==> src/rtl/k_rd_packer_t1.sv <==
// Read-domain packer: pops FIFO entries and packs n_lanes of them into one word.
// Optional K_RDPACK_FLUSH_EN emits partial words after an idle timeout (adds ocnt).
module k_rd_packer_t1 #(
    parameter int data_size    = 8,
    parameter int n_lanes      = 4,
    parameter int flush_cycles = 16
) (
    input  logic                           rclk,
    input  logic                           rrst_n,
    input  logic [data_size-1:0]           rdata,
    input  logic                           rrdy,
    output logic                           rget,
    output logic [n_lanes*data_size-1:0]   odata,
    output logic                           ovalid,
    input  logic                           oready
`ifdef K_RDPACK_FLUSH_EN
    ,
    output logic [$clog2(n_lanes+1)-1:0]   ocnt
`endif
);

    localparam int cw = $clog2(n_lanes + 1);

    typedef enum logic {
        FILL = 1'b0,
        HOLD = 1'b1
    } state_t;

    state_t state;
    state_t state_nxt;

    logic [cw-1:0]                       cnt;
    logic [cw-1:0]                       cnt_nxt;
    logic [n_lanes-1:0][data_size-1:0]   lanes;
    logic [n_lanes-1:0][data_size-1:0]   lanes_nxt;

    logic accept;
    logic taken;
    logic last_pop;
    logic flush;

    if (n_lanes < 2 || n_lanes > 16 ||
        flush_cycles < 1 || flush_cycles > 255) begin : g_bad_cfg
        $error("k_rd_packer_t1: illegal parameter value");
    end

    // Output word is accepted on this edge
    assign taken    = (state == HOLD) && oready;
    assign last_pop = rget && (state == FILL) &&
                      (cnt == cw'(n_lanes - 1));

`ifdef K_RDPACK_FLUSH_EN
    logic [7:0] idle;
    logic [7:0] idle_nxt;
    logic       idle_run;

    assign idle_run = (state == FILL) && (cnt != '0) && !rrdy;
    assign flush    = idle_run && (idle == 8'(flush_cycles - 1));

    always_comb begin
        idle_nxt = '0;
        if (idle_run && !flush) begin
            idle_nxt = idle + 8'd1;
        end
    end

    always_ff @(posedge rclk) begin
        if (!rrst_n) begin
            idle <= '0;
        end else begin
            idle <= idle_nxt;
        end
    end
`else
    assign flush = 1'b0;
`endif

    // State register
    always_ff @(posedge rclk) begin
        if (!rrst_n) begin
            state <= FILL;
        end else begin
            state <= state_nxt;
        end
    end

    // Next-state logic
    always_comb begin
        state_nxt = state;
        unique case (state)
            FILL: begin
                if (last_pop || flush) begin
                    state_nxt = HOLD;
                end
            end
            HOLD: begin
                if (oready) begin
                    state_nxt = FILL;
                end
            end
            default: state_nxt = FILL;
        endcase
    end

    // Output logic
    always_comb begin
        accept = (state == FILL) || taken;
        rget   = rrdy && accept;
        ovalid = (state == HOLD);
        odata  = lanes;
`ifdef K_RDPACK_FLUSH_EN
        ocnt   = (state == HOLD) ? cnt : '0;
`endif
    end

    // Lane datapath: clear on acceptance, a pop in HOLD lands in lane 0
    always_comb begin
        cnt_nxt   = cnt;
        lanes_nxt = lanes;
        if (taken) begin
            cnt_nxt   = '0;
            lanes_nxt = '0;
        end
        if (rget) begin
            if (state == HOLD) begin
                lanes_nxt[0] = rdata;
                cnt_nxt      = cw'(1);
            end else begin
                for (int k = 0; k < n_lanes; k++) begin
                    if (cnt == cw'(k)) begin
                        lanes_nxt[k] = rdata;
                    end
                end
                cnt_nxt = cnt + cw'(1);
            end
        end
    end

    always_ff @(posedge rclk) begin
        if (!rrst_n) begin
            cnt   <= '0;
            lanes <= '0;
        end else begin
            cnt   <= cnt_nxt;
            lanes <= lanes_nxt;
        end
    end

endmodule

==> config.mk <==
export PLATFORM = asap7
export DESIGN_NAME = k_rd_packer_t1
export DESIGN_NICKNAME = d
export VERILOG_FILES = /design/src/rtl/k_rd_packer_t1.sv
export SDC_FILE = /design/constraint.sdc
export NUM_CORES = 1
export LEC_CHECK = 0
export CAP_MARGIN = 10
export CORE_ASPECT_RATIO = 2
export CORE_MARGIN = 1
export CORE_UTILIZATION = 30
export CORNER = WC
export CTS_BUF_LIST = BUFx8_ASAP7_75t_R
export CTS_CLUSTER_DIAMETER = 5
export CTS_CLUSTER_SIZE = 12
export DETAILED_ROUTE_END_ITERATION = 10
export DONT_BUFFER_PORTS = 1
export PLACE_DENSITY = 0.49
export SYNTH_ARGS = -nofsm -noshare
export SYNTH_HDL_FRONTEND = slang
export SYNTH_SLANG_ARGS = --single-unit
==> constraint.sdc <==
# times in ps, capacitances in fF
create_clock -name rclk -period 270 [get_ports rclk]
set_clock_uncertainty 5 [all_clocks]
set_input_delay 13.5 -clock rclk [delete_from_list [all_inputs] [get_ports rclk]]
set_output_delay 13.5 -clock rclk [all_outputs]
set_load 5 [all_outputs]
==> asap7_excerpts/config.mk <==
# From asap7/config.mk (excerpt)
# The design's config.mk overrides what is set with ?=.
export DONT_USE_CELLS          = *x1p*_ASAP7* *xp*_ASAP7*
export DONT_USE_CELLS          += SDF* ICG*
export IO_PLACER_H             ?= M4
export IO_PLACER_V             ?= M5
export PLACE_DENSITY ?= 0.60
export MIN_ROUTING_LAYER       ?= M2
export MIN_CLK_ROUTING_LAYER   ?= M4
export MAX_ROUTING_LAYER       ?= M7
==> asap7_excerpts/tech.lef <==
# From asap7/lef/asap7_tech_1x_201209.lef (excerpt)
LAYER M2
  TYPE ROUTING ;
  DIRECTION HORIZONTAL ;
  WIDTH 0.018 ;
  PITCH 0.045 0.036 ;
END M2
LAYER M3
  TYPE ROUTING ;
  DIRECTION VERTICAL ;
  PITCH 0.036 ;
  WIDTH 0.018 ;
END M3
LAYER M4
  TYPE ROUTING ;
  DIRECTION HORIZONTAL ;
  PITCH 0.048 ;
  WIDTH 0.024 ;
END M4
LAYER M5
  TYPE ROUTING ;
  DIRECTION VERTICAL ;
  PITCH 0.048 ;
  WIDTH 0.024 ;
END M5
LAYER M6
  TYPE ROUTING ;
  DIRECTION HORIZONTAL ;
  PITCH 0.064 ;
  WIDTH 0.032 ;
END M6
LAYER M7
  TYPE ROUTING ;
  DIRECTION VERTICAL ;
  PITCH 0.064 ;
  WIDTH 0.032 ;
  TYPE ROUTING ;
  DIRECTION VERTICAL ;
END M7
# From asap7/lef/asap7sc7p5t_28_R_1x_220121a.lef (excerpt)
SITE asap7sc7p5t
  CLASS CORE ;
  SIZE 0.054 BY 0.270 ;
END asap7sc7p5t
==> asap7_excerpts/setRC.tcl <==
# From asap7/setRC.tcl (excerpt)
# kohm/um and fF/um, for estimates until the routed wires are extracted.
set_layer_rc -layer M2 -resistance 4.62311E-02 -capacitance 1.84542E-01
set_layer_rc -layer M3 -resistance 3.63251E-02 -capacitance 1.53955E-01
set_layer_rc -layer M4 -resistance 2.03083E-02 -capacitance 1.89434E-01
set_layer_rc -layer M5 -resistance 1.93005E-02 -capacitance 1.71593E-01
set_layer_rc -layer M6 -resistance 1.18619E-02 -capacitance 1.76146E-01
set_layer_rc -layer M7 -resistance 1.25311E-02 -capacitance 1.47030E-01
set_wire_rc -signal -resistance 3.23151E-02 -capacitance 1.73323E-01
set_wire_rc -clock -resistance 5.13971E-02 -capacitance 1.44549E-01
==> asap7_excerpts/cells.lib <==
/* Excerpt of the cell library that the flow read, with its values unchanged. Cells: for some kinds
   of gate, the type with the most instances after synthesis of run 1. Some cells of the worst setup
   path after layout of run 1 are included. Some of that path's arcs have their delay table, with
   only the index points near the path's slews and loads. Of an arc's conditions, only those that
   set its delay on the path are kept. All files have the units and conditions of the first.
   Everything else is left out. */
/* asap7/lib/NLDM/asap7sc7p5t_AO_RVT_SS_nldm_211120.lib.gz */
library (asap7sc7p5t_AO_RVT_SS_nldm_211120) {
  delay_model : table_lookup;
  capacitive_load_unit (1,ff);
  leakage_power_unit : "1pW";
  time_unit : "1ps";
  voltage_unit : "1V";
  nom_temperature : 100;
  nom_voltage : 0.63;
  operating_conditions (PVT_0P63V_100C) {
    process : 1;
    temperature : 100;
    voltage : 0.63;
  }
  lu_table_template (delay_template_7x7_x1) {
    variable_1 : input_net_transition;
    variable_2 : total_output_net_capacitance;
  }
  cell (AO21x2_ASAP7_75t_R) {
    area : 0.10206;
    leakage_power () {
      value : 2239.41;
    }
    pin (Y) {
      direction : output;
      function : "(A1 * A2) + (B)";
      timing () {
        related_pin : "B";
        timing_sense : positive_unate;
        timing_type : combinational;
        when : "(!A1 * A2)";
        cell_rise (delay_template_7x7_x1) {
          index_1 ("20, 40");
          index_2 ("2.88, 5.76");
          values ( \
            "32.8423, 42.4477", \
            "39.5038, 49.1006" \
          );
        }
      }
    }
    pin (A1) {
      direction : input;
      capacitance : 0.514953;
      rise_capacitance : 0.514953;
      fall_capacitance : 0.508024;
    }
    pin (A2) {
      direction : input;
      capacitance : 0.529686;
      rise_capacitance : 0.529686;
      fall_capacitance : 0.529582;
    }
    pin (B) {
      direction : input;
      capacitance : 0.530288;
      rise_capacitance : 0.526534;
      fall_capacitance : 0.530288;
    }
  }
  cell (AO32x1_ASAP7_75t_R) {
    area : 0.11664;
    pin (Y) {
      direction : output;
      function : "(A1 * A2 * A3) + (B1 * B2)";
      timing () {
        related_pin : "A2";
        timing_sense : positive_unate;
        timing_type : combinational;
        when : "(A1 * A3 * B1 * !B2)";
        cell_rise (delay_template_7x7_x1) {
          index_1 ("40, 80, 160");
          index_2 ("0.72, 1.44, 2.88");
          values ( \
            "41.4981, 47.4199, 57.7068", \
            "49.4339, 55.4756, 65.9371", \
            "60.6815, 67.0039, 77.599" \
          );
        }
      }
    }
    pin (A1) {
      direction : input;
      capacitance : 0.466978;
      rise_capacitance : 0.464106;
      fall_capacitance : 0.466978;
    }
    pin (A2) {
      direction : input;
      capacitance : 0.382854;
      rise_capacitance : 0.382854;
      fall_capacitance : 0.380172;
    }
    pin (A3) {
      direction : input;
      capacitance : 0.431154;
      rise_capacitance : 0.431154;
      fall_capacitance : 0.427334;
    }
    pin (B1) {
      direction : input;
      capacitance : 0.415392;
      rise_capacitance : 0.415392;
      fall_capacitance : 0.415157;
    }
    pin (B2) {
      direction : input;
      capacitance : 0.373094;
      rise_capacitance : 0.373094;
      fall_capacitance : 0.368904;
    }
  }
}
/* asap7/lib/NLDM/asap7sc7p5t_INVBUF_RVT_SS_nldm_220122.lib.gz */
library (asap7sc7p5t_INVBUF_RVT_SS_nldm_211120) {
  lu_table_template (delay_template_7x7_x1) {
    variable_1 : input_net_transition;
    variable_2 : total_output_net_capacitance;
  }
  cell (BUFx3_ASAP7_75t_R) {
    area : 0.08748;
    pin (Y) {
      direction : output;
      function : "A";
      timing () {
        related_pin : "A";
        timing_sense : positive_unate;
        timing_type : combinational;
        cell_rise (delay_template_7x7_x1) {
          index_1 ("40, 80");
          index_2 ("1.44, 2.88");
          values ( \
            "33.8486, 37.6256", \
            "43.5504, 47.4832" \
          );
        }
      }
    }
    pin (A) {
      direction : input;
      capacitance : 0.587707;
      rise_capacitance : 0.587656;
      fall_capacitance : 0.587707;
    }
  }
  cell (INVx1_ASAP7_75t_R) {
    area : 0.04374;
    leakage_power () {
      value : 707.158;
    }
    pin (Y) {
      direction : output;
      function : "!A";
    }
    pin (A) {
      direction : input;
      capacitance : 0.578766;
      rise_capacitance : 0.578766;
      fall_capacitance : 0.578112;
    }
  }
}
/* asap7/lib/NLDM/asap7sc7p5t_OA_RVT_SS_nldm_211120.lib.gz */
library (asap7sc7p5t_OA_RVT_SS_nldm_211120) {
  cell (OA21x2_ASAP7_75t_R) {
    area : 0.10206;
    leakage_power () {
      value : 2495.68;
    }
    pin (Y) {
      direction : output;
      function : "(A1 * B) + (A2 * B)";
    }
    pin (A1) {
      direction : input;
      capacitance : 0.513005;
      rise_capacitance : 0.508331;
      fall_capacitance : 0.513005;
    }
    pin (A2) {
      direction : input;
      capacitance : 0.542924;
      rise_capacitance : 0.542924;
      fall_capacitance : 0.542145;
    }
    pin (B) {
      direction : input;
      capacitance : 0.531608;
      rise_capacitance : 0.531608;
      fall_capacitance : 0.525547;
    }
  }
}
/* asap7/lib/NLDM/asap7sc7p5t_SEQ_RVT_SS_nldm_220123.lib */
library (asap7sc7p5t_SEQ_RVT_SS_nldm_220123) {
  lu_table_template (delay_template_7x7) {
    variable_1 : input_net_transition;
    variable_2 : total_output_net_capacitance;
  }
  cell (DFFHQNx1_ASAP7_75t_R) {
    area : 0.2916;
    leakage_power () {
      value : 3148.24;
    }
    pin (QN) {
      direction : output;
      function : "IQN";
      timing () {
        related_pin : "CLK";
        timing_sense : non_unate;
        timing_type : rising_edge;
        cell_rise (delay_template_7x7) {
          index_1 ("20, 40, 80");
          index_2 ("2.88, 5.76");
          values ( \
            "94.5251, 115.641", \
            "101.323, 122.435", \
            "111.686, 132.8" \
          );
        }
      }
    }
    pin (CLK) {
      direction : input;
      capacitance : 0.446638;
      rise_capacitance : 0.446567;
      fall_capacitance : 0.446638;
    }
    pin (D) {
      direction : input;
      capacitance : 0.524726;
      rise_capacitance : 0.524726;
      fall_capacitance : 0.518657;
    }
    ff (IQN,IQNN) {
      clocked_on : "CLK";
      next_state : "!D";
    }
  }
}
/* asap7/lib/NLDM/asap7sc7p5t_SIMPLE_RVT_SS_nldm_211120.lib.gz */
library (asap7sc7p5t_SIMPLE_RVT_SS_nldm_211120) {
  lu_table_template (delay_template_7x7_x1) {
    variable_1 : input_net_transition;
    variable_2 : total_output_net_capacitance;
  }
  cell (AND2x2_ASAP7_75t_R) {
    area : 0.08748;
    pin (Y) {
      direction : output;
      function : "(A * B)";
      timing () {
        related_pin : "A";
        timing_sense : positive_unate;
        timing_type : combinational;
        cell_rise (delay_template_7x7_x1) {
          index_1 ("10, 20, 40, 80");
          index_2 ("1.44, 2.88");
          values ( \
            "29.7593, 35.4373", \
            "32.3821, 38.0424", \
            "37.2507, 42.8406", \
            "44.7784, 50.621" \
          );
        }
      }
    }
    pin (A) {
      direction : input;
      capacitance : 0.447496;
      rise_capacitance : 0.447496;
      fall_capacitance : 0.437154;
    }
    pin (B) {
      direction : input;
      capacitance : 0.490388;
      rise_capacitance : 0.489888;
      fall_capacitance : 0.490388;
    }
  }
  cell (AND3x1_ASAP7_75t_R) {
    area : 0.08748;
    leakage_power () {
      value : 1507.8;
    }
    pin (Y) {
      direction : output;
      function : "(A * B * C)";
    }
    pin (A) {
      direction : input;
      capacitance : 0.548668;
      rise_capacitance : 0.547046;
      fall_capacitance : 0.548668;
    }
    pin (B) {
      direction : input;
      capacitance : 0.511133;
      rise_capacitance : 0.511133;
      fall_capacitance : 0.501984;
    }
    pin (C) {
      direction : input;
      capacitance : 0.510343;
      rise_capacitance : 0.510343;
      fall_capacitance : 0.499426;
    }
  }
  cell (AND4x1_ASAP7_75t_R) {
    area : 0.10206;
    pin (Y) {
      direction : output;
      function : "(A * B * C * D)";
      timing () {
        related_pin : "C";
        timing_sense : positive_unate;
        timing_type : combinational;
        cell_rise (delay_template_7x7_x1) {
          index_1 ("20, 40");
          index_2 ("0.72, 1.44");
          values ( \
            "45.9436, 52.4657", \
            "49.8562, 56.3401" \
          );
        }
      }
    }
    pin (A) {
      direction : input;
      capacitance : 0.553061;
      rise_capacitance : 0.552403;
      fall_capacitance : 0.553061;
    }
    pin (B) {
      direction : input;
      capacitance : 0.510941;
      rise_capacitance : 0.510941;
      fall_capacitance : 0.502132;
    }
    pin (C) {
      direction : input;
      capacitance : 0.507309;
      rise_capacitance : 0.507309;
      fall_capacitance : 0.496968;
    }
    pin (D) {
      direction : input;
      capacitance : 0.526481;
      rise_capacitance : 0.526481;
      fall_capacitance : 0.514802;
    }
  }
}
==> Word-level counts from Yosys, hierarchy flattened <==
Cells that the tools add are included.
{ "op_classes": {"n_reduce_logical": 7, "n_mux": 14, "bitwise_logic": 1, "n_addsub": 1, "n_eq_ne": 3} }
{ "ops": {"columns": ["operator", "count"], "rows": [
  ["$mux W32", 2],
  ["$mux W8", 5],
  ["$mux W24", 1],
  ["$mux W3", 3],
  ["$eq A3 B2 Y1 const B", 2],
  ["$logic_and A1 B1 Y1", 4],
  ["$add A3 B1 Y3 const B", 1],
  ["$eq A3 B1 Y1 const B", 1],
  ["$logic_not A3 Y1", 1],
  ["$mux W1", 2],
  ["$pmux W1 S2", 1],
  ["$reduce_bool A2 Y1", 1],
  ["$logic_or A1 B1 Y1", 1],
  ["$not A1 Y1", 1]
]} }
{ "totals": {"out_inout_bits": 34, "in_bits": 12, "reg_bits": 36, "wordCells": 32} }

==> Longest topological paths before layout <==
Gate-level depths: netlist of run 1.
{ "logic_depth": {"word_depth": 7, "depth_mapped": 6} }

==> Worst setup path before layout of run 1 <==
No wires, ideal clock.
{ "synth_path": {"path_type": "register to register", "start": "register state (netlist: ovalid)", "end": "register lanes (netlist bit odata[0])", "arrival_time_ps": 270.6, "path_stages_with_launch": 6, "t_required_ps": 236.8, "setup_slack_ps": -33.8, "path_buffers": 1, "cell_sequence": "DFFHQNx1 > BUFx6f > INVx2 > AO21x1 > AO32x1 > AND2x2"} }
{ "synth_via": {"elab_chain_cells": 5, "word_cells_on_any_way": 8, "cone_classes": "mux: 4; bitwise: 1; reduce/logical: 3"} }
{ "synth_rtl": {"columns": ["element", "line", "source"], "rows": [
  ["start: declaration", "29", "state_t state;"],
  ["start signal: assignment", "83", "state <= state_nxt;"],
  ["$logic_and A1 B1 Y1", "48", "assign taken = (state == HOLD) && oready;"],
  ["$mux W32", "120", "if (taken) begin"],
  ["$mux W8", "130", "if (cnt == cw'(k)) begin"],
  ["$mux W8", "125", "if (state == HOLD) begin"],
  ["$mux W32 *", "124", "if (rget) begin"],
  ["end signal: assignment", "145", "lanes <= lanes_nxt;"],
  ["end: declaration", "34", "logic [n_lanes-1:0][data_size-1:0] lanes;"]
]} }
Mark *: on every way between the ends. The rest lies on a longest branch, timed or not.
A chain may end at the register's enable or synchronous reset.

==> Worst setup path after layout of run 1 <==
{ "layout_path": {"start": "register state (netlist: ovalid)", "end": "register lanes (netlist bit odata[6])"} }
The elaborated chain is that of the path after synthesis.

==> Use of the excerpt's cells after synthesis of run 1 <==
{ "synth_cell_usage": {"columns": ["lib_cell", "count", "total_area_um2"], "rows": [
  ["DFFHQNx1", 36, 10.498],
  ["INVx1", 36, 1.575],
  ["AO21x2", 24, 2.449],
  ["AND3x1", 19, 1.662],
  ["AND2x2", 16, 1.400],
  ["AND4x1", 10, 1.021],
  ["AO32x1", 8, 0.933],
  ["OA21x2", 4, 0.408],
  ["BUFx3", 2, 0.175],
  ["other types (17)", 25, 2.522],
  ["all cells", 180, 22.643]
]} }

==> Slew, load and delay along the final worst setup path of run 1 <==
Loads are pin plus wire capacitance. Wire resistance can move a delay away from a plain table lookup.
{ "layout_launch": {"path_type": "register to register", "launch_clock_arrival_ps": 66.6} }
{ "layout_arcs": {"columns": ["lib_cell", "pins", "edge_in_out", "input_wire_delay_ps", "in_slew_ps", "fanout", "load_fF", "cell_delay_ps"], "rows": [
  ["DFFHQNx1", "CLK -> QN", "rise -> rise", 0.0, 21.4, 5, 4.26, 105.0],
  ["BUFx3", "A -> Y", "rise -> rise", 0.4, 79.7, 2, 2.37, 46.0],
  ["AND4x1", "C -> Y", "rise -> rise", 0.1, 20.2, 1, 0.66, 45.5],
  ["AO21x2", "B -> Y", "rise -> rise", 0.1, 23.4, 8, 4.49, 38.9],
  ["AO32x1", "A2 -> Y", "rise -> rise", 0.9, 40.9, 1, 0.49, 39.8],
  ["AND2x2", "A -> Y", "rise -> rise", 0.0, 20.3, 1, 0.97, 30.6]
]} }
{ "layout_path_end": {"arrival_time_ps": 374.0, "t_required_ps": 314.7, "setup_slack_ps": -59.3} }

==> results of run 1 <==
[per-stage QoR]
stage / setup TNS (ps) / hold WS, ps / setup slack, ps / cells
after floorplan: -823 / 45.0 / -26.5 / 180
after global placement: -1723 / 18.9 / -57.3 / 308
after detailed placement: -1855 / 19.4 / -63.1 / 308
after CTS: -1814 / -53.7 / -57.6 / 338
after global routing: -2196 / -54.0 / -65.4 / 340
final: -1901 / -49.7 / -59.3 / 340
[worst max-delay path: stages, from the launching register on]
cell      delay [ps]
DFFHQNx1         105
BUFx3             46
AND4x1            45
AO21x2            39
AO32x1            40
AND2x2            31
[report_power, final]
group	switching (uW)	internal (uW)	total, uW
logic	23.9	20.9	45.1
clock network	42.3	51.7	94.0
registers	2.00	131	134
[per-layer routing]
| layer | GRT usage | vias to the layer above |
|---|---|---|
| M1 | - | 746 |
| M2 | 0.108 | 970 |
| M3 | 0.137 | 90 |
| M4 | 0.0298 | 29 |
| M5 | 0.0237 | 0 |
| M6 | 0 | 0 |
| M7 | 0 | - |
[area by class of cell]
class	count	area (um^2)
Fill cell	400	42.8
Sequential cell	36	10.5
Multi-Input combinational cell	101	10.4
Timing Repair Buffer	68	5.18
Tap cell	90	2.62
Inverter	37	1.68
Clock buffer	5	0.875
Clock inverter	3	0.175
[cells in the mapped netlist, drive strengths merged (2+ instances only)]
library cell	number
BUF	8
NOR2	2
OA21	4
NAND2	3
AO32	8
AND4	10
AND3	20
AO21	25
OR2	2
AND5	2
OR4	3
INV	37
AND2	16
DFFHQN	36
[state kept, by name (all words and copies together), names as in the netlist]
register  cells
cnt           3
odata        32
ovalid        1
[cells by family (layout without fill, tap and decap cells)]
group | after synthesis | in the layout | synth area share
AND/OR/NAND/NOR | 59 | 60 | 0.243
AO/OA/AOI/OAI | 40 | 41 | 0.189
buffers and inverters | 45 | 113 | 0.104
flip-flops | 36 | 36 | 0.464
[final timing paths]
path | from | to | cells past startpoint | slack (ps)
worst max-delay path | ovalid | odata[6] | 5 | -59
worst min-delay path | rrst_n | ovalid | 1 | -50
worst max register to register | ovalid | odata[6] | 5 | -59
worst min register to register | odata[16] | odata[16] | 3 | 113
[repair_timing]
item                       CTS  global route
cloned                       2             0
gates resized for setup      9             3
setup endpoints to repair   38            38
pin swaps                   26             1
setup buffers                3             2
hold buffers                17             1
hold endpoints to repair    36            20
==> run metrics, run 1 <==
Vias 1835; Skew-Pair Late Insertion Delay between 60 and 70 ps; number of port buffers 0; crit-path max FO 8; DIE AREA ~120 um^2; Worst-Margin Slew around 100 ps; dominant synthesized flop cell DFFHQNx1; CORE AREA 74.1 um^2; Synth area leaders DFFHQNx1 46%, AO21x2 11%, AND3x1 7.3%, INVx1 7.0%, AND2x2 6.2%; final wirelength 562 um; critical path type reg2reg; htree depth 2; DRT iter0 DRCs 21; Cell Area, Synth roughly 23 um^2; placed cell area roughly 28 um^2; fraction of layout cells with a size suffix above 1 0.536; Worst slew margin 0.676; Startpoint Class flop; Max-Cap Viols 0; RD Place Congestion between 0.5 and 0.6; hold_ws -49.7 ps; top cell type's share of synthesized area 0.464; commonest non-fill, non-tap cell in the layout BUFx2; fin nets 261; wl on M2 about 190 um; WL M4 a little under 50 um; synthesized instance count between 150 and 200; vias per cell between 5 and 6; outcome finished with violations; top layer in use M5; die width 8.14 um; violated checks negative hold slack, negative setup slack; M3 WL post-DR around 300 um; Final min period ~330 ps; Total Power 273 uW; Fmax just over 3 GHz; Leak between 0.4 and 0.5 uW; CTS tree built; Distinct cells, synth 26; number of top-level pins 46; Sink Count 36; Setup-failing EPs final 38; row count 45; DRC 0; Detail Placement HPWL 413 um; Seq cells post-synth 36; highest-count cells in the layout ignoring fill and taps 61 x BUFx2, 36 x DFFHQNx1, 35 x INVx1, 25 x AO21x2, 18 x AND3x1; PD cells around 8700 mW/mm^2; clk slew on worst S/H paths 21 ps; fin crit share 1.22; syn_area_per_cell 0.126 um^2; Worst Setup End Kind flop; hold crit path type in2reg; register area share after synthesis 0.464; yosys warns 1; diodes inserted 0; number of buffers created by CTS 5; GRT overflow 0; die height approximately 14 um; fin area ~31 um^2; Root Driver BUFx8; RSZ-0062 raised after global routing true; vias in the first global route 1883; routed length per instance between 1.5 and 2 um; Area Growth Syn to Fin 38.6%; final-report hold violation count 20; fin. max-slew vios 0; global-route wire length before repair about 900 um; syn_nets 192; Synth area leader DFFHQNx1; worst setup margin -59.3 ps; Required @ worst endpoint roughly 310 ps; drt pass-1 iters 2; Crit path arrival time around 370 ps; ys async rst share 0; pin count of the biggest net entering global routing 30; Antenna Violating Nets Remaining 0; initial cell density of the core 0.305; VDD IR-drop max 1870 uV; gr usage total 0.0618; Util after Layout 0.423; Clock Path Buffers 2
(Power assumes the default switching activity.)
==> run 2, diff against run 1 <==
--- a/config.mk
+++ b/config.mk
@@ -8,14 +8,14 @@
 export CAP_MARGIN = 10
 export CORE_ASPECT_RATIO = 2
 export CORE_MARGIN = 1
-export CORE_UTILIZATION = 30
+export CORE_UTILIZATION = 40
 export CORNER = WC
 export CTS_BUF_LIST = BUFx8_ASAP7_75t_R
 export CTS_CLUSTER_DIAMETER = 5
 export CTS_CLUSTER_SIZE = 12
 export DETAILED_ROUTE_END_ITERATION = 10
 export DONT_BUFFER_PORTS = 1
-export PLACE_DENSITY = 0.49
+export PLACE_DENSITY = 0.58
 export SYNTH_ARGS = -nofsm -noshare
 export SYNTH_HDL_FRONTEND = slang
 export SYNTH_SLANG_ARGS = --single-unit
==> constraint.sdc (replaced) <==
# times in ps, capacitances in fF
create_clock -name rclk -period 310 [get_ports rclk]
set_clock_uncertainty 5 [all_clocks]
set_input_delay 15.5 -clock rclk [delete_from_list [all_inputs] [get_ports rclk]]
set_output_delay 15.5 -clock rclk [all_outputs]
set_load 5 [all_outputs]
==> run 2 against run 1 <==
  * The flow still finishes with violations (negative hold slack, negative setup slack)
  * Worst setup slack better by 50 ps
  * Combinational power down 14%
  * Sequential share of layout area up 0.84 points
  * Clock power down 4.7%
  * Sequential cell count unchanged
  * First-iteration DRC count rose to 2.5 times the previous value
  * Clock-buffer cell count up 1
  * Worst hold slack better by 0.18 ps
  * Core utilization up 13 points
==> run metrics, run 2 (synthesis results as in run 1) <==
outcome finished with violations; violated checks negative hold slack, negative setup slack; vias in the first global route 1822 (-3.2%); Worst-Margin Slew 97.5 ps (-6.31 ps); Antenna Violating Nets Remaining 0 (unchanged); pin count of the biggest net entering global routing 29 (-3.3%); routed length per instance 1.53 um (-7.3%); fin crit share 1.03 (-0.189); Layout fillers 323 (-19%); htree depth 2 (unchanged); fraction of layout cells with a size suffix above 1 0.522 (-0.0137); CTS tree built; VDD IR-drop max 4630 uV (+150%); CORE AREA 55.7 um^2 (-25%); Skew-Pair Late Insertion Delay 66 ps (about the same); DRT iter0 DRCs 53 (+150%); Non-Filler Instances 325 (-4.4%); DIE AREA 92.5 um^2 (-20%); die width 7.32 um (-10%); final-report hold violation count 18 (-10%); Sink Count 36 (unchanged); Fmax 3.13 GHz (+3.1%); slowest cell on the critical path DFFHQNx1; RSZ-0062 raised after global routing true; number of port buffers 0 (unchanged); Area Growth Syn to Fin 35.2%; Final min period 319 ps (-9.90 ps); Largest register FFs 32 (unchanged); Crit Reg-Reg Startpoint cnt[0]; worst setup margin -9.38 ps (+49.9 ps); Leak 0.420 uW (-4.4%); commonest non-fill, non-tap cell in the layout BUFx2; clk slew on worst S/H paths 22 ps (about the same); hold crit path type in2reg; Crit path arrival time 364 ps (-10 ps); DRC 0 (unchanged); number of top-level pins 46 (unchanged); RD Place Congestion 0.547 (+3.1%); GRT overflow 0 (unchanged); Detail Placement HPWL 384 um (-7.0%); PD cells 7990 mW/mm^2 (-8.0%); final wirelength 498 um (-11%); hold_ws -49.5 ps (+0.176 ps); row count 39 (-13%); crit-path cells BUFx2, AND4x1, AO21x2, AO32x1, AND2x2; Required @ worst endpoint 355 ps (+40 ps); Max-Cap Viols 0 (unchanged); critical path type reg2reg; Max stage delay on crit path 97 ps (-8 ps); fin nets 258 (-1.1%); Setup-failing EPs final 26 (-32%); Worst Setup End Kind flop; vias per cell 5.50 (+1.9%); highest-count cells in the layout ignoring fill and taps 63 x BUFx2, 37 x INVx1, 36 x DFFHQNx1, 25 x AO21x2, 18 x AND3x1; Setup crit start cnt[0]; crit-path max FO 8 (unchanged); fin. max-slew vios 0 (unchanged); Worst slew margin 0.695 (+0.0197); gr usage total 0.0685 (+0.00670); Vias 1788 (-2.6%); number of buffers created by CTS 5 (unchanged); Util after Layout 0.549 (+0.126); drt pass-1 iters 4 (+2); global-route wire length before repair 808 um (-10%); dpl cells 290 (-5.8%); Clock Path Buffers 2 (unchanged); Root Driver BUFx8; initial cell density of the core 0.406 (+0.101); number of hold buffers added after CTS 21 (+4); Startpoint Class flop; hold path startpoint rrst_n; diodes inserted 0 (unchanged); die height 12.6 um (-12%)
==> run 2: cell count changes in the layout (fill, tap and decap cells not counted), moves of 2 or more <==
| cell | previous run | this run |
|---|---|---|
| INVx1 | 35 | 37 |
| INVx3 | 2 | 0 |
| INVx2 | 3 | 1 |
| BUFx3 | 5 | 3 |
| BUFx2 | 61 | 63 |
| AND3x4 | 2 | 0 |
==> run 2: path summary, 6_finish.rpt <==
path	to	slack, ps	cells after the start
min	odata[3]	-50	1
min reg2reg	odata[14]	113	3
max reg2reg	odata[2]	-9	5
max	odata[2]	-9	5
==> run 2: worst max-delay path: cells and delay by family (launching register included) <==
family | cells | cell delay (ps)
compound gates | 2 | 82
buf+inv | 1 | 42
simple gates | 2 | 76
flops | 1 | 97
==> run 2: cell type report <==
type	count	area [um^2]	area share
clock buffers	6	1.05	0.0343
clock inverters	2	0.131	0.00429
inverters	37	1.63	0.0534
multi-input cells	99	10.0	0.327
flip-flops and latches	36	10.5	0.343
well taps	78	2.27	0.0743
repair buffers	67	5.00	0.163
==> run 2: power by group <==
| group | internal, uW | total (uW) | switching, uW | leakage, uW |
|---|---|---|---|---|
| combinational | 17.8 | 38.8 | 20.7 | 0.306 |
| clock | 53.0 | 89.6 | 36.5 | 0.0216 |
| sequential | 114 | 116 | 1.61 | 0.0932 |
| total | 185 | 245 | 58.9 | 0.420 |
==> run 2: repair_timing <==
item,CTS,global route
setup endpoints to repair,32,36
gates resized for setup,5,1
pin swaps,19,9
hold endpoints to repair,35,18
setup buffers,3,3
==> run 2: metrics by stage <==
step | power, uW | setup WS [ps] | cell area, um^2 | hold slack [ps] | setup TNS (ps)
6_report | 245 | -9.38 | 30.6 | -49.5 | -128
5_1_grt | 251 | -17.5 | 30.6 | -51.4 | -357
4_1_cts | 245 | -2.97 | 30.4 | -52.8 | -18.1
3_5_place_dp | 153 | -9.72 | 27.2 | 20.8 | -197
3_3_place_gp | 152 | -6.19 | 27.2 | 20.6 | -132
2_1_floorplan | 148 | 6.20 | 22.6 | 47.4 | 0
==> run 2: routing by layer <==
layer | up-vias | wire [um] | track usage
M1 | 736 | - | -
M2 | 908 | 157 | 0.115
M3 | 122 | 267 | 0.157
M4 | 22 | 56 | 0.0361
M5 | 0 | 16 | 0.0225
M6 | 0 | 0 | 0
M7 | - | 0 | 0
==> run 3, diff against run 2 <==
==> constraint.sdc (replaced) <==
# times in ps, capacitances in fF
create_clock -name rclk -period 349 [get_ports rclk]
set_clock_uncertainty 5 [all_clocks]
set_input_delay 17.45 -clock rclk [delete_from_list [all_inputs] [get_ports rclk]]
set_output_delay 17.45 -clock rclk [all_outputs]
set_load 5 [all_outputs]
==> run 3 against run 2 <==
  * The run now ends clean
  * Routed wire length is 3.4% lower
  * Sequential power is 11% lower
  * Combinational power is 26% lower
  * Non-clock buffer count down 49
  * Clock-buffer cell count is the same
  * Critical path type unchanged
==> run metrics, run 3 (synthesis results as in run 1) <==
PD cells 7960 mW/mm^2 (-0.35%); highest-count cells in the layout ignoring fill and taps 37 x INVx1, 36 x DFFHQNx1, 24 x AO21x2, 19 x AND3x1, 18 x BUFx2; final-report hold violation count 0 (-18); diodes inserted 0 (unchanged); CORE AREA 55.7 um^2 (unchanged); Max-Cap Viols 0 (unchanged); worst setup margin 13.5 ps (+22.9 ps); Worst-Margin Slew 135 ps (+37.5 ps); fin crit share 0.961 (-0.0689); drt pass-1 iters 2 (-2); routed length per instance 1.74 um (+14%); clk slew on worst S/H paths 22 ps (about the same); Required @ worst endpoint 407 ps (+52 ps); die width 7.32 um (unchanged); number of port buffers 0 (unchanged); placed cell area 24.5 um^2 (-10%); outcome finished, final reports clean; Sink Count 36 (unchanged); fin. max-slew vios 0 (unchanged); fraction of layout cells with a size suffix above 1 0.379 (-0.143); fin nets 209 (-19%); Antenna Violating Nets Remaining 0 (unchanged); DRC 0 (unchanged); Skew-Pair Late Insertion Delay 66 ps (about the same); final wirelength 481 um (-3.4%); vias per cell 5.88 (+6.9%); DIE AREA 92.5 um^2 (unchanged); row count 39 (unchanged); RD Place Congestion 0.523 (-4.4%); Crit path arrival time 393 ps (+29 ps); Layout fillers 298 (-7.7%); hold crit path type in2reg; commonest non-fill, non-tap cell in the layout INVx1; fin area 26.7 um^2 (-13%); Worst Setup End Kind flop; Vias 1623 (-9.2%); CTS tree built; critical path type reg2reg; global-route wire length before repair 764 um (-5.4%); number of buffers created by CTS 5 (unchanged); gr usage total 0.0666 (-0.00187); Fmax 2.98 GHz (-4.8%); initial cell density of the core 0.406 (unchanged); Final min period 336 ps (+16.1 ps); die height 12.6 um (unchanged); Startpoint Class flop; VDD IR-drop max 4080 uV (-12%); Worst slew margin 0.578 (-0.117); vias in the first global route 1576 (-14%); final setup TNS 0 ps (+128 ps); Largest register FFs 32 (unchanged); RSZ-0062 raised after global routing false; number of hold buffers added after CTS 14 (-33%); setup bufs post-CTS 0 (-3); Leak 0.325 uW (-23%); GRT overflow 0 (unchanged); Area Growth Syn to Fin 17.8%; DRT iter0 DRCs 32 (-40%); htree depth 2 (unchanged); crit-path max FO 8 (unchanged); CTS-repair resized insts 0 (-5); worst slack, placed 17.9 ps (+27.6 ps); number of top-level pins 46 (unchanged); Root Driver BUFx8; pin count of the biggest net entering global routing 28 (-3.4%); Detail Placement HPWL 366 um (-4.7%); Setup-failing EPs final 0 (-100%); Clock Path Buffers 2 (unchanged)
==> run 3: cell count changes in the layout (fill, tap and decap cells not counted), moves of 2 or more <==
cell   previous run  this run
OR4x1             0         2
OR4x2             3         1
BUFx2            63        18
BUFx3             3         0
==> run 3: metal layers <==
layer | routed length (um) | vias up | global-route usage | part of all wire
M1 | - | 638 | - | -
M2 | 166 | 858 | 0.130 | 0.35
M3 | 241 | 106 | 0.138 | 0.50
M4 | 55 | 21 | 0.0328 | 0.11
M5 | 18 | 0 | 0.0255 | 0.037
M6 | 0 | 0 | 0 | 0
M7 | 0 | - | 0 | 0
==> run 3: final timing paths <==
path                            startpoint  depth (start not counted)  slack [ps]        end
worst max register to register      cnt[1]                          4          13  odata[10]
worst min register to register      cnt[2]                          2         143     cnt[2]
worst max-delay path                cnt[1]                          4          13  odata[10]
worst min-delay path                rrst_n                          2           3     cnt[1]
==> run 3: per-stage QoR <==
stage / cells / hold WS (ps) / utilization / power (uW)
floorplan: 180 / 49.3 / - / 131
global placement: 254 / 21.1 / 0.439 / 131
detailed placement: 254 / 22.1 / 0.439 / 132
CTS: 276 / 0.761 / 0.479 / 213
global route: 276 / 3.82 / 0.479 / 218
finish: 276 / 2.75 / 0.479 / 212
==> run 3: worst max-delay path, cell delays in order (launching register included) <==
cell and delay, ps:
DFFHQNx1 110, INVx1 48, OR4x2 91, AND4x1 38, AO21x2 39
==> run 3: power breakdown <==
group          switching (uW)  total [uW]  internal, uW
clock                    33.2        80.4          47.1
sequential               1.59         103           102
combinational            17.6        28.7          10.9
==> run 3: final cells by class <==
cell class | instances | area [um^2] | area share
multi-input combinational | 99 | 9.78 | 0.367
clock buffer | 6 | 1.05 | 0.0393
clock inverter | 2 | 0.131 | 0.00492
sequential | 36 | 10.5 | 0.393
inverter | 37 | 1.63 | 0.0612
tap | 78 | 2.27 | 0.0852
timing repair buffer | 18 | 1.31 | 0.0492
